## src/rtl/cdf_equalize_map_if.sv

```systemverilog
// Bus bundle between the CDF-to-LUT mapper and its memories/controller.
// The slave modport is the mapper's view; master is the surrounding system.
`timescale 1ns/1ps
interface cdf_equalize_map_if;
    logic         start;
    logic [19:0]  Cdf_min;
    logic [19:0]  PixelCount;
    logic [127:0] CDF_ReadBus;
    logic [15:0]  CDF_ReadAddress;
    logic [127:0] LUT_WriteBus;
    logic [15:0]  LUT_WriteAddress;
    logic         LUT_WriteEnable;
    logic         busy;
    logic         done;

    modport slave (
        input  start, Cdf_min, PixelCount, CDF_ReadBus,
        output CDF_ReadAddress, LUT_WriteBus, LUT_WriteAddress,
               LUT_WriteEnable, busy, done
    );

    modport master (
        output start, Cdf_min, PixelCount, CDF_ReadBus,
        input  CDF_ReadAddress, LUT_WriteBus, LUT_WriteAddress,
               LUT_WriteEnable, busy, done
    );
endinterface

```

## src/rtl/cdf_equalize_map.sv

```systemverilog
// Builds the 256-entry histogram-equalization LUT from the stored CDF,
// one bin at a time through an 8-step restoring divider.
`timescale 1ns/1ps
module cdf_equalize_map #(
    parameter logic [15:0] CDF_BASE = 16'h0000,
    parameter logic [15:0] LUT_BASE = 16'h0000
) (
    input logic              clock,
    input logic              reset,
    cdf_equalize_map_if.slave bus
);
    typedef enum logic [2:0] {
        S_IDLE, S_ISSUE, S_CAPTURE, S_SETUP, S_DIV, S_WRITE, S_DONE
    } state_t;

    state_t       r_state;
    logic [5:0]   r_k;
    logic [1:0]   r_lane;
    logic [2:0]   r_step;
    logic [127:0] r_word;
    logic [19:0]  r_cmin;
    logic [19:0]  r_npix;
    logic [27:0]  r_rem;
    logic [7:0]   r_quot;
    logic         r_zero;
    logic         r_max;
    logic [127:0] r_pack;
    logic [15:0]  r_rd_addr;
    logic [15:0]  r_wr_addr;
    logic         r_we;
    logic         r_busy;
    logic         r_done;

    logic [19:0]  w_cdf;
    logic [19:0]  w_den;
    logic [19:0]  w_x;
    logic [27:0]  w_num;
    logic [27:0]  w_den_sh;
    logic         w_ge;
    logic [7:0]   w_quot_next;
    logic [7:0]   w_result;

    assign w_cdf       = r_word[{r_lane, 5'd0} +: 20];
    assign w_den       = r_npix - r_cmin;
    assign w_x         = w_cdf - r_cmin;
    assign w_num       = {w_x, 8'd0} - {8'd0, w_x};
    assign w_den_sh    = {8'd0, w_den} << r_step;
    assign w_ge        = (r_rem >= w_den_sh);
    assign w_quot_next = {r_quot[6:0], w_ge};
    // Zero clamp outranks the saturate clamp, both flags may be set together.
    assign w_result    = r_zero ? 8'h00 : (r_max ? 8'hFF : w_quot_next);

    always_ff @(posedge clock) begin
        if (reset) begin
            r_state   <= S_IDLE;
            r_k       <= '0;
            r_lane    <= '0;
            r_step    <= '0;
            r_word    <= '0;
            r_cmin    <= '0;
            r_npix    <= '0;
            r_rem     <= '0;
            r_quot    <= '0;
            r_zero    <= 1'b0;
            r_max     <= 1'b0;
            r_pack    <= '0;
            r_rd_addr <= '0;
            r_wr_addr <= '0;
            r_we      <= 1'b0;
            r_busy    <= 1'b0;
            r_done    <= 1'b0;
        end else begin
            case (r_state)
                S_IDLE: begin
                    if (bus.start) begin
                        r_state   <= S_ISSUE;
                        r_busy    <= 1'b1;
                        r_k       <= '0;
                        r_lane    <= '0;
                        r_cmin    <= bus.Cdf_min;
                        r_npix    <= bus.PixelCount;
                        r_rd_addr <= CDF_BASE;
                    end
                end
                S_ISSUE: begin
                    r_state <= S_CAPTURE;
                end
                S_CAPTURE: begin
                    r_word  <= bus.CDF_ReadBus;
                    r_lane  <= '0;
                    r_state <= S_SETUP;
                end
                S_SETUP: begin
                    r_rem   <= w_num;
                    r_quot  <= '0;
                    r_step  <= 3'd7;
                    r_zero  <= (w_den == 20'd0) || (w_cdf < r_cmin);
                    r_max   <= (w_cdf > r_npix);
                    r_state <= S_DIV;
                end
                S_DIV: begin
                    if (w_ge) r_rem <= r_rem - w_den_sh;
                    r_quot <= w_quot_next;
                    r_step <= r_step - 3'd1;
                    if (r_step == 3'd0) begin
                        r_pack <= {w_result, r_pack[127:8]};
                        if (r_lane == 2'd3) begin
                            r_k <= r_k + 6'd1;
                            if (r_k[1:0] == 2'd3) begin
                                r_state   <= S_WRITE;
                                r_we      <= 1'b1;
                                r_wr_addr <= LUT_BASE + {12'd0, r_k[5:2]};
                            end else begin
                                r_state   <= S_ISSUE;
                                r_rd_addr <= CDF_BASE + {10'd0, r_k + 6'd1};
                            end
                        end else begin
                            r_lane  <= r_lane + 2'd1;
                            r_state <= S_SETUP;
                        end
                    end
                end
                S_WRITE: begin
                    r_we <= 1'b0;
                    // r_k has wrapped to 0 only after the final CDF word.
                    if (r_k == 6'd0) begin
                        r_state <= S_DONE;
                        r_done  <= 1'b1;
                        r_busy  <= 1'b0;
                    end else begin
                        r_state   <= S_ISSUE;
                        r_rd_addr <= CDF_BASE + {10'd0, r_k};
                    end
                end
                S_DONE: begin
                    r_done  <= 1'b0;
                    r_state <= S_IDLE;
                end
                default: r_state <= S_IDLE;
            endcase
        end
    end

    assign bus.CDF_ReadAddress  = r_rd_addr;
    assign bus.LUT_WriteBus     = r_pack;
    assign bus.LUT_WriteAddress = r_wr_addr;
    assign bus.LUT_WriteEnable  = r_we;
    assign bus.busy             = r_busy;
    assign bus.done             = r_done;
endmodule

```

## src/flat_wrapper.sv

```systemverilog
// flat-port wrapper written by rule: the top's interface ports become plain ports
module cdf_equalize_map_flat 
#(
    parameter logic [15:0] CDF_BASE = 16'h0000,
    parameter logic [15:0] LUT_BASE = 16'h0000
)
  (clock, reset, bus_start, bus_Cdf_min, bus_PixelCount, bus_CDF_ReadBus, bus_CDF_ReadAddress, bus_LUT_WriteBus, bus_LUT_WriteAddress, bus_LUT_WriteEnable, bus_busy, bus_done);
  cdf_equalize_map_if bus_i ();
  input logic clock;
  input logic reset;
  input wire logic [$bits(bus_i.start)-1:0] bus_start;
  input wire logic [$bits(bus_i.Cdf_min)-1:0] bus_Cdf_min;
  input wire logic [$bits(bus_i.PixelCount)-1:0] bus_PixelCount;
  input wire logic [$bits(bus_i.CDF_ReadBus)-1:0] bus_CDF_ReadBus;
  output wire logic [$bits(bus_i.CDF_ReadAddress)-1:0] bus_CDF_ReadAddress;
  output wire logic [$bits(bus_i.LUT_WriteBus)-1:0] bus_LUT_WriteBus;
  output wire logic [$bits(bus_i.LUT_WriteAddress)-1:0] bus_LUT_WriteAddress;
  output wire logic [$bits(bus_i.LUT_WriteEnable)-1:0] bus_LUT_WriteEnable;
  output wire logic [$bits(bus_i.busy)-1:0] bus_busy;
  output wire logic [$bits(bus_i.done)-1:0] bus_done;
  assign bus_i.start = bus_start;
  assign bus_i.Cdf_min = bus_Cdf_min;
  assign bus_i.PixelCount = bus_PixelCount;
  assign bus_i.CDF_ReadBus = bus_CDF_ReadBus;
  assign bus_CDF_ReadAddress = bus_i.CDF_ReadAddress;
  assign bus_LUT_WriteBus = bus_i.LUT_WriteBus;
  assign bus_LUT_WriteAddress = bus_i.LUT_WriteAddress;
  assign bus_LUT_WriteEnable = bus_i.LUT_WriteEnable;
  assign bus_busy = bus_i.busy;
  assign bus_done = bus_i.done;
  cdf_equalize_map #(.CDF_BASE(CDF_BASE), .LUT_BASE(LUT_BASE)) u_core (.clock(clock), .reset(reset), .bus(bus_i));
endmodule
```

## config.mk

```make
export PLATFORM = asap7
export DESIGN_NAME = cdf_equalize_map_flat
export DESIGN_NICKNAME = d
export VERILOG_FILES = /design/src/rtl/cdf_equalize_map_if.sv /design/src/rtl/cdf_equalize_map.sv /design/src/flat_wrapper.sv
export SDC_FILE = /design/constraint.sdc
export NUM_CORES = 1
export LEC_CHECK = 0
export BUFFER_PORTS_ARGS = -buffer_cell BUFx4_ASAP7_75t_R
export CORE_MARGIN = 3
export CORE_UTILIZATION = 31
export CORNER = BC
export DETAILED_ROUTE_END_ITERATION = 16
export GPL_TIMING_DRIVEN = 0
export SLEW_MARGIN = 15
export SYNTH_ARGS = -nofsm -noshare
export SYNTH_HDL_FRONTEND = slang
export SYNTH_SLANG_ARGS = --single-unit
```

## constraint.sdc

```tcl
# times in ps, capacitances in fF
create_clock -name clock -period 550 [get_ports clock]
set_input_delay 55 -clock clock [delete_from_list [all_inputs] [get_ports clock]]
set_output_delay 55 -clock clock [all_outputs]
set_load 1 [all_outputs]
```

After elaboration in Yosys (flattened, before gate mapping):

Cells that the tools add are included.
W data, S select, Z words.

* flip-flop bits (word level): 370
* word-level logic and storage cells: 104

* $add $sub $neg: 7
* $lt $le $gt $ge: 3
* eq/ne operators: 17
* shifts and indexed selects: 2
* multiplexer cells: 35
* reduce and logical (&&, ||, !) cells: 23

Operators by type and width (count)
* $shiftx A128 B8 Y20: 1
* $mux W16: 5
* $pmux W28 S2: 1
* $pmux W16 S3: 1
* $sub A20 B20 Y20: 2
* $ge A28 B28 Y1: 1
* $mux W28: 1
* $shl A20 B3 Y28: 1
* $sub A28 B20 Y28: 1
* $sub A28 B28 Y28: 1
* $gt A20 B20 Y1: 1
* $logic_not A20 Y1: 1
* $lt A20 B20 Y1: 1
* $mux W6: 3
* $pmux W3 S6: 1
* $mux W8: 2
* $reduce_and A4 Y1: 4
* $mux W3: 5
* $pmux W7 S2: 1
* $pmux W6 S2: 1
* $ne A2 B1 Y1 const B: 5
* $reduce_and A2 Y1: 5
* $reduce_bool A2 Y1: 5
* $eq A3 B3 Y1 const B: 3
* other kinds (18): 34

Longest topological paths before layout:

Gate-level depths: netlist of run 1.

* depth after elaboration: 5
* mapped depth: 28
* depth with buffers taken out: 25

Least setup slack after synthesis of run 1:

Ideal clock, no wire load.

* kind: reg2reg
* from: register u_core.r_lane[1]
* to: register u_core.r_rem[23]
* library setup time: 10.1 ps
* arrival: 584.1 ps
* required time: 539.9 ps
* slack: -44.2 ps
* cell stages (with the launch flop): 29
* buffers on the path: 3
* cell sequence: DFFHQNx1 > BUFx3 > BUFx4f > NAND2x1 > OA211x2 > OR2x2 > BUFx2 > FAx1 > INVx1 > OA31x2 > OA33x2 > XNOR2x2 > OA211x2 > AND4x1 > AND2x2 > FAx1 > INVx1 > OR3x1 > AOI211x1 > AOI211x1 > OA21x2 > OA31x2 > OR3x1 > AO32x1 > AOI21x1 > OA21x2 > AOI211x1 > AO221x1 > OA211x2

* cells in the longest elaborated chain, start to end: 4

Ends and longest elaborated chain
* start, declared: RTL line cdf_equalize_map.sv:18 `logic [1:0] r_lane;`
* start signal, assigned: RTL line cdf_equalize_map.sv:118 `r_lane <= r_lane + 2'd1;`
* $shiftx A128 B8 Y20: RTL line cdf_equalize_map.sv:43 `assign w_cdf = r_word[{r_lane, 5'd0} +: 20];`
* $sub A20 B20 Y20: RTL line cdf_equalize_map.sv:45 `assign w_x = w_cdf - r_cmin;`
* $sub A28 B20 Y28: RTL line cdf_equalize_map.sv:46 `assign w_num = {w_x, 8'd0} - {8'd0, w_x};`
* $pmux W28 S2: RTL line cdf_equalize_map.sv:73 `case (r_state)`
* end signal, assigned: RTL line cdf_equalize_map.sv:94 `r_rem <= w_num;`
* end signal, assigned: RTL line cdf_equalize_map.sv:102 `if (w_ge) r_rem <= r_rem - w_den_sh;`
* end, declared: RTL line cdf_equalize_map.sv:23 `logic [27:0] r_rem;`

No other way between the ends.
A chain may end at the register's enable or synchronous reset.

Worst setup path in the final report of run 1:

* from: register u_core.r_lane[0]
* to: register u_core.r_rem[23]

The elaborated chain is that of the path after synthesis.

==> impl_metrics.csv, run 1 <==
group,metric,value,unit
clocking,cts.sink_count,312,
setup_path,critPathSlowestCell,"DFFHQNx2",
timing,fin_ws,-47.8,ps
clocking,path_clk_slew,16,ps
place,gp_congestion,0.609,
place,post-place-ws,-87.8,ps
timing,drv_slew,0,
synth,ys_top_cells_by_count,"OA211x2 (347), DFFHQNx1 (312), INVx1 (271)",
die,dieArea,1550,sq um
synth,syn-instance-count,2799,
clocking,cts_buffers,19,
timing,relSlewSlack,0.661,
cells_and_area,drive_gt1_frac,0.483,
timing,tns,-212,ps
clocking,clock_latency,76,ps
global_route,grt_max_degree,24,
place,hpwl,8.97,mm
timing,layout_min_cycle_time,598,ps
timing,setup-violations-final,6,
job,maxCapViolCount,0,
die,ioPinCount,334,
route,dr.pass1.iters,4,
setup_path,worst-path-max-fanout,10,
setup_path,worstSetupEndpoint,"u_core.r_rem[23]$_SDFFE_PP0P_",
route,route.final.wire_length,10.9,mm
synth,yosysMostFrequentCell,"OA211x2",
cells_and_area,fin_cells,3507,
global_route,track_usage,0.0797,
route,ant_nets,0,
setup_path,rr_worst_depth,25,
synth,yosysWarnings,1,
setup_path,worstPathBufferInverterCount,3,
status,violations,"negative setup slack",
synth,yosysTopAreaCellShare,0.264,
synth,avgSynthCellArea,0.123,sq um
die,die_y,39.4,microns
cells_and_area,nFillCells,5415,
setup_path,r2r-start,"u_core.r_lane[0]$_SDFFE_PP0P_",
setup_path,cp.depth,25,
setup_path,r2r_end,"u_core.r_rem[23]$_SDFFE_PP0P_",
setup_path,worstPathRequired,609,ps
timing,tightest_slew,109,ps
clocking,cts.htree.levels,1,
global_route,grt_first_pass_wirelength,15.5,mm
cells_and_area,area_delta_synth_final,15.3,%
timing,fin_skew,11.5,ps
route,routedWlPerCell,3.10,microns
synth,ys_async_sr_fraction,0,
power,p_per_area,9940,nW/um^2
timing,fmax,1670,MHz
synth,yosysSeqAreaShare,0.264,
setup_path,startpoint_type,"flip-flop",
power,power,3.95,mW
die,core_area,1100,sq um
place,dp_cells,3389,
die,fp.dieW,39.4,microns
die,num_rows,122,
setup_path,critical_path.startpoint,"u_core.r_lane[0]$_SDFFE_PP0P_",
power,ir_drop,5.33,mV
cells_and_area,antennaDiodeCount,0,
power,leakage,293,nW
route,num_vias,28309,
min_path,hp-class,"in2reg",
global_route,grt_pass1_vias,24299,
synth,synth_ff_type,"DFFHQNx1",
timing,timing.final.crit_share,1.09,
setup_path,arrival,656,ps
route,drc,0,
setup_path,r2r_slack,-48,ps
cells_and_area,nNetsFinal,3363,
route,drt-initial-drc-count,704,
timing,hold_ws,4.90,ps
timing,hold_viol,0,
global_route,gr-total-overflow,0,
synth,ys_types,55,
synth,synthesis.area,345,sq um
clocking,cts_buffer_depth,3,
synth,ys_ff_latch,312,
timing,rsz0062_at_grt,"yes",
setup_path,cpLargestDelayFamily,"compound AO/OA/AOI/OAI gates",
clocking,cts_tree,"done",
synth,yosys.area.top_type,"DFFHQNx1",
status,outcome,"finished, violations left",
route,via_per_inst,8.07,
setup_path,endpoint_kind,"flip-flop",
setup_path,worst-setup-path-type,"reg2reg",
setup_path,max_stage_delay,50,ps
clocking,root_buffer,"BUFx8",
synth,post_synth_main_area_contributors,"DFFHQNx1 (26%), OA211x2 (12%), NAND2x1 (6.7%)",
die,start_util,0.314,
place,io_buffers,263,
through the flow:
step	instance area, sq um	utilization
floorplan	346	-
global placement	382	0.348
CTS	396	0.361
detailed placement	382	0.348
finish	398	0.362
global route	398	0.362
report_power, final:
| group | internal [mW] | switching, mW |
|---|---|---|
| Clock | 0.410 | 0.329 |
| Combinational | 1.12 | 1.12 |
| Sequential | 0.934 | 0.0375 |
| Total | 2.46 | 1.49 |
how the worst min path moves through the flow:
stage | end | cells after the start | slack (ps) | start
finish | u_core.r_word[37]$_SDFFE_PP0P_ | 2 | 5 | bus_CDF_ReadBus[37]
global placement | u_core.bus.CDF_ReadAddress[1]$_SDFFE_PP0P_ | 1 | 41 | u_core.bus.CDF_ReadAddress[1]$_SDFFE_PP0P_
CTS | u_core.r_word[34]$_SDFFE_PP0P_ | 2 | 0.002 | bus_CDF_ReadBus[34]
detailed placement | u_core.bus.CDF_ReadAddress[1]$_SDFFE_PP0P_ | 1 | 41 | u_core.bus.CDF_ReadAddress[1]$_SDFFE_PP0P_
floorplan | u_core.bus.CDF_ReadAddress[2]$_SDFFE_PP0P_ | 1 | 39 | u_core.bus.CDF_ReadAddress[2]$_SDFFE_PP0P_
global route | u_core.r_word[18]$_SDFFE_PP0P_ | 2 | 1 | bus_CDF_ReadBus[18]
metal layers:
metal	track usage	share of wire	vias to the layer above	wire length, microns
M1	-	-	10730	-
M2	0.178	0.38	15629	4180
M3	0.159	0.47	1709	5100
M4	0.0331	0.12	237	1250
M5	0.0169	0.032	4	351
M6	0	0	0	0
M7	0	0	-	0
state kept, by name, indices dropped and copies added (netlist names), 3 cells and up:
| register | cells |
|---|---|
| u_core.r_rem | 28 |
| u_core.bus.LUT_WriteAddress | 4 |
| u_core.bus.CDF_ReadAddress | 6 |
| u_core.r_quot | 7 |
| u_core.r_state | 3 |
| u_core.bus.LUT_WriteBus | 128 |
| u_core.r_npix | 20 |
| u_core.r_step | 3 |
| u_core.r_word | 80 |
| u_core.r_cmin | 20 |
| u_core.r_k | 6 |
cell type report:
| type | instances | area [sq um] | area share |
|---|---|---|---|
| sequential | 312 | 91.0 | 0.229 |
| clock inverter | 3 | 0.365 | 0.000917 |
| clock buffer | 31 | 7.95 | 0.0200 |
| tap | 306 | 8.92 | 0.0224 |
| inverter | 273 | 12.0 | 0.0303 |
| tie | 22 | 0.962 | 0.00242 |
| buffer | 228 | 17.8 | 0.0448 |
| timing repair buffer | 348 | 33.5 | 0.0842 |
| multi-input combinational | 1984 | 225 | 0.566 |
repair_timing:
action,in CTS,in global routing
pin swaps,13,8
gates resized for setup,16,7
hold buffers,55,0
setup buffers,17,12
endpoints found under the setup margin,30,26
cloned,1,0
hold endpoints to repair,55,0
cell usage in the layout, fill, tap and decap left out, drive strengths merged, types with 39 or more instances in the layout:
cell type / count
AND2: 155
AND3: 79
AND4: 42
AO21: 242
AOI21: 39
BUF: 607
DFFHQN: 312
INV: 276
NAND2: 263
NOR2: 62
OA21: 81
OA211: 347
OAI21: 49
OR2: 59
OR3: 75
XNOR2: 114
cell families (layout without fill, tap and decap cells):
group	Yosys count	count (layout)	share of synthesized area
compound gates	983	983	0.349
xor+xnor	144	144	0.0673
fa+ha+maj	41	41	0.0164
buf+inv	502	883	0.0853
flops	312	312	0.264
other cells	1	22	0.000127
simple gates	816	816	0.218
Power figures use the tool's default switching activity.
==> inputs of run 2 (changes only) <==
Settings changed: ABC_AREA set to 1.
==> impl_metrics.csv, run 2 <==
group,metric,value,unit
status,outcome,"complete, no violations",
synth,yosys.area_share.simple,0.248,
die,start_util,0.313,
timing,drv_slew,0,
synth,ys_async_sr_fraction,0,
global_route,grt_max_degree,24,
setup_path,worstPathRequired,611,ps
clocking,path_clk_slew,15,ps
setup_path,arrival,588,ps
route,drt-initial-drc-count,424,
job,maxCapViolCount,0,
timing,relSlewSlack,0.716,
place,gp_congestion,0.614,
synth,yosysMostFrequentCell,"INVx1",
clocking,cts_buffers,19,
setup_path,cpMostUsedCell,"NAND2x1",
setup_path,worst-setup-path-type,"reg2reg",
cells_and_area,final_area,424,sq um
timing,fin_ws,22.9,ps
min_path,hp-class,"in2reg",
clocking,cts_buffer_depth,3,
synth,ys_top_cells_by_count,"INVx1 (448), NAND2x1 (412), OAI21x1 (340)",
cells_and_area,drive_gt1_frac,0.359,
place,hpwl,9.70,mm
synth,synth_fa_ha_area_frac,0.00539,
timing,timing.final.crit_share,0.958,
synth,synth_compound_area_frac,0.367,
cells_and_area,multi_input_area,243,sq um
synth,yosysWarnings,1,
die,core_area,1180,sq um
cells_and_area,fin_cells,3991,
route,dr.pass1.iters,4,
route,route.final.wire_length,11.3,mm
timing,fin_skew,10.6,ps
synth,syn-instance-count,3249,
route,drc,0,
global_route,grt_pass1_vias,25245,
power,p_per_area,9350,nW/um^2
synth,avgSynthCellArea,0.114,sq um
global_route,grt_first_pass_wirelength,16.1,mm
timing,hold_viol,0,
die,ioPinCount,334,
clocking,cts.sink_count,312,
global_route,track_usage,0.0795,
route,via_per_inst,7.31,
timing,tightest_slew,91.0,ps
cells_and_area,layout_commonest_cell,"INVx1",
setup_path,worst-path-max-fanout,10,
cells_and_area,final_cell_mix,"INVx1 (447), NAND2x1 (409), OAI21x1 (340)",
clocking,cts.htree.levels,1,
synth,yosysTopAreaCellShare,0.245,
timing,setup-violations-final,0,
place,place_area,408,sq um
power,ir_drop,3.12,mV
synth,synth_ff_type,"DFFHQNx1",
clocking,cts_tree,"done",
die,fp.dieW,40.6,microns
setup_path,endpoint_kind,"flip-flop",
clocking,clock_latency,77,ps
setup_path,startpoint_type,"flip-flop",
timing,hold_ws,5.70,ps
synth,synth_comb_area_leader,"compound AO/OA/AOI/OAI gates",
cells_and_area,nFillCells,5748,
synth,synthXorXnorAreaFrac,0.0356,
synth,post_synth_main_area_contributors,"DFFHQNx1 (25%), OAI21x1 (11%), NAND2x1 (9.7%)",
die,die_y,40.6,microns
place,post-place-ws,-19.5,ps
global_route,gr-total-overflow,0,
place,io_buffers,262,
synth,ys_ff_latch,312,
cells_and_area,fin_util,0.359,
cells_and_area,seq_area,91.0,sq um
synth,yosysSeqAreaShare,0.245,
cells_and_area,antennaDiodeCount,0,
timing,layout_min_cycle_time,527,ps
cells_and_area,largest_register_ffs,128,
clocking,root_buffer,"BUFx8",
synth,ys_types,45,
die,dieArea,1650,sq um
power,leakage,296,nW
route,num_vias,29172,
route,ant_nets,0,
cells_and_area,nNetsFinal,3836,
synth,synthesis.area,371,sq um
setup_path,max_stage_delay,39,ps
setup_path,critPathSlowestCell,"DFFHQNx1",
cells_and_area,area_delta_synth_final,14.5,%
synth,yosys.area.top_type,"DFFHQNx1",
route,routedWlPerCell,2.82,microns
timing,fmax,1900,MHz
die,num_rows,127,
place,dp_cells,3850,
## run 2: routing by layer
layer / GRT usage / wire length, microns / share of wire / vias to the layer above
M7: 0 / 0 / 0 / -
M6: 0 / 3 / 0.00027 / 0
M5: 0.0155 / 367 / 0.033 / 2
M4: 0.0268 / 1070 / 0.095 / 270
M3: 0.160 / 5370 / 0.48 / 1373
M2: 0.182 / 4440 / 0.39 / 16117
M1: - / - / - / 11410
## run 2: cell type report
class / instances / area share
Multi-Input combinational cell: 2273 / 0.573
Sequential cell: 312 / 0.214
Timing Repair Buffer: 370 / 0.0823
Inverter: 469 / 0.0492
Buffer: 194 / 0.0375
Tap cell: 318 / 0.0219
Clock buffer: 27 / 0.0163
Clock inverter: 6 / 0.00323
Tie cell: 22 / 0.00227
## run 2: worst paths after layout
check / from / to / slack [ps] / cells after the start
max reg2reg: u_core.r_lane[0]$_SDFFE_PP0P_ / u_core.r_rem[23]$_SDFFE_PP0P_ / 23 / 28
max: u_core.r_lane[0]$_SDFFE_PP0P_ / u_core.r_rem[23]$_SDFFE_PP0P_ / 23 / 28
min reg2reg: u_core.r_k[3]$_SDFFE_PP0P_ / u_core.r_k[3]$_SDFFE_PP0P_ / 39 / 1
min: bus_CDF_ReadBus[38] / u_core.r_word[38]$_SDFFE_PP0P_ / 6 / 2
## run 2: cells by family (layout without fill, tap and decap cells)
kind of cell | count (synthesis) | in the layout
compound gates | 1220 | 1220
xor+xnor | 82 | 82
fa+ha+maj | 13 | 13
buf+inv | 663 | 1066
flops | 312 | 312
other cells | 1 | 22
simple gates | 958 | 958
## run 2: timing repair
item,CTS,global route
gates resized for setup,2,4
hold buffers,91,0
setup buffers,4,13
hold endpoints to repair,91,0
pin swaps,3,6
endpoints found under the setup margin,4,23
## run 2: report_power, final
group / total [mW] / internal, mW / switching (mW)
Sequential: 0.970 / 0.931 / 0.0385
Clock: 0.697 / 0.359 / 0.339
Combinational: 2.30 / 0.853 / 1.45
## run 2: stage by stage
step / TNS [ps] / power (mW)
global placement: -33.3 / 3.25
floorplan: 0 / 2.95
finish: 0 / 3.97
CTS: 0 / 3.96
global route: -0.402 / 4.10
detailed placement: -39.5 / 3.26
## run 2: worst max-delay path, delay by kind of cell (launching register included)
family	cells	cell delay (ps)
AO/OA/AOI/OAI	6	86
XOR/XNOR	1	29
adder cells (fa/ha/maj)	2	44
AND/OR/NAND/NOR	13	190
flip-flops	1	39
buffers and inverters	6	105
==> inputs of run 3 (changes only) <==
Settings changed: CORE_MARGIN 3 to 1, CORE_UTILIZATION 31 to 38, MAX_ROUTING_LAYER set to M5.
==> impl_metrics.csv, run 3 (synthesis results as in run 2) <==
group,metric,value,unit
status,outcome,"complete, no violations",
setup_path,worst-setup-path-type,"reg2reg",
power,leakage,295,nW
clocking,cts.sink_count,312,
cells_and_area,antennaDiodeCount,0,
place,gp_congestion,0.691,
setup_path,cpMostUsedCell,"NAND2x1",
timing,setup-violations-final,0,
clocking,cts.htree.levels,1,
global_route,track_usage,0.143,
die,ioPinCount,334,
cells_and_area,final_area,421,sq um
die,fp.dieW,33.2,microns
job,maxCapViolCount,0,
route,drc,0,
timing,layout_min_cycle_time,530,ps
timing,fin_skew,10.8,ps
timing,rsz0062_at_grt,"no",
cells_and_area,nFillCells,5113,
power,power,3.95,mW
setup_path,worstPathRequired,611,ps
setup_path,endpoint_kind,"flip-flop",
cells_and_area,drive_gt1_frac,0.354,
timing,drv_slew,0,
cells_and_area,largest_register_ffs,128,
clocking,path_clk_slew,14,ps
cells_and_area,nNetsFinal,3812,
setup_path,critPathSlowestCell,"DFFHQNx1",
die,die_y,33.2,microns
place,place_area,407,sq um
timing,hold_viol,0,
global_route,use_m4,0.0141,
route,ant_nets,0,
cells_and_area,final_cell_mix,"INVx1 (448), NAND2x1 (410), OAI21x1 (340)",
timing,relSlewSlack,0.738,
global_route,use_m2,0.276,
timing,tns,0,ps
global_route,grt_util_m3,0.223,
clocking,cts_buffer_depth,3,
timing,tightest_slew,83.7,ps
timing,fmax,1890,MHz
cells_and_area,fin_cells,3937,
cells_and_area,seq_area,91.0,sq um
timing,fin_ws,19.9,ps
timing,timing.final.crit_share,0.964,
clocking,cts_tree,"done",
die,core_area,967,sq um
die,num_rows,115,
clocking,root_buffer,"BUFx8",
cells_and_area,fin_util,0.435,
setup_path,startpoint_type,"flip-flop",
setup_path,worst-path-max-fanout,10,
global_route,grt_pass1_vias,25272,
global_route,busiest_layer,"M2",
clocking,cts_buffers,19,
place,hpwl,8.72,mm
clocking,clock_latency,76,ps
cells_and_area,multi_input_area,243,sq um
place,dp_cells,3820,
route,dr.pass1.iters,4,
power,ir_drop,4.34,mV
route,num_vias,28659,
global_route,grt_first_pass_wirelength,15.2,mm
min_path,hp-class,"in2reg",
place,io_buffers,262,
place,post-place-ws,-3.52,ps
cells_and_area,layout_commonest_cell,"INVx1",
route,routedWlPerCell,2.61,microns
power,p_per_area,9370,nW/um^2
global_route,grt_max_degree,24,
setup_path,max_stage_delay,38,ps
cells_and_area,area_delta_synth_final,13.6,%
route,route.final.wire_length,10.3,mm
global_route,gr-total-overflow,0,
route,via_per_inst,7.28,
timing,hold_ws,8.88,ps
setup_path,arrival,592,ps
die,start_util,0.383,
route,drt-initial-drc-count,442,
die,dieArea,1100,sq um
==> run 3: cell types whose count changed in the layout (fill, tap and decap cells not counted), sizes merged <==
cell,change
BUF,-24
CKINVDC,-2
INV,+2
==> run 3: layout make-up <==
class,count,area share
timing repair buffer,346,0.0785
tie,22,0.00228
tap,288,0.0199
clock inverter,6,0.00197
clock buffer,27,0.0168
buffer,194,0.0379
inverter,469,0.0496
sequential,312,0.216
multi-input combinational,2273,0.577
==> run 3: power by group <==
part,internal [mW],switching [mW]
clock network,0.370,0.334
registers,0.931,0.0371
logic,0.843,1.43
==> run 3: path summary, 6_finish.rpt <==
kind	from	endpoint	slack, ps	cells past startpoint
worst min-delay path	bus_CDF_ReadBus[40]	u_core.r_word[40]$_SDFFE_PP0P_	9	2
worst max register to register	u_core.r_lane[0]$_SDFFE_PP0P_	u_core.r_rem[23]$_SDFFE_PP0P_	20	28
worst max-delay path	u_core.r_lane[0]$_SDFFE_PP0P_	u_core.r_rem[23]$_SDFFE_PP0P_	20	28
worst min register to register	u_core.r_k[3]$_SDFFE_PP0P_	u_core.r_k[3]$_SDFFE_PP0P_	39	1
==> run 3: repair_timing <==
action | CTS | global route
gates resized for setup | 1 | 4
setup buffers | 0 | 9
pin swaps | 0 | 9
hold buffers | 75 | 0
endpoints found under the setup margin | 1 | 11
endpoints found under the hold margin | 75 | 0
==> run 3: routing by layer <==
layer  wire length (microns)  vias up  part of all wire
M6                         0        0                 0
M3                      5010     1250              0.49
M5                       248        0             0.024
M2                      4440    15826              0.43
M4                       592      219             0.058
M1                         -    11364                 -
M7                         0        -                 0
==> run 3: critical path, delay by kind of cell, from the launching register on <==
| family | cells | cell delay, ps |
|---|---|---|
| compound gates | 7 | 104 |
| xor+xnor | 1 | 29 |
| fa+ha+maj | 2 | 45 |
| buf+inv | 7 | 123 |
| flops | 1 | 38 |
| simple gates | 11 | 162 |
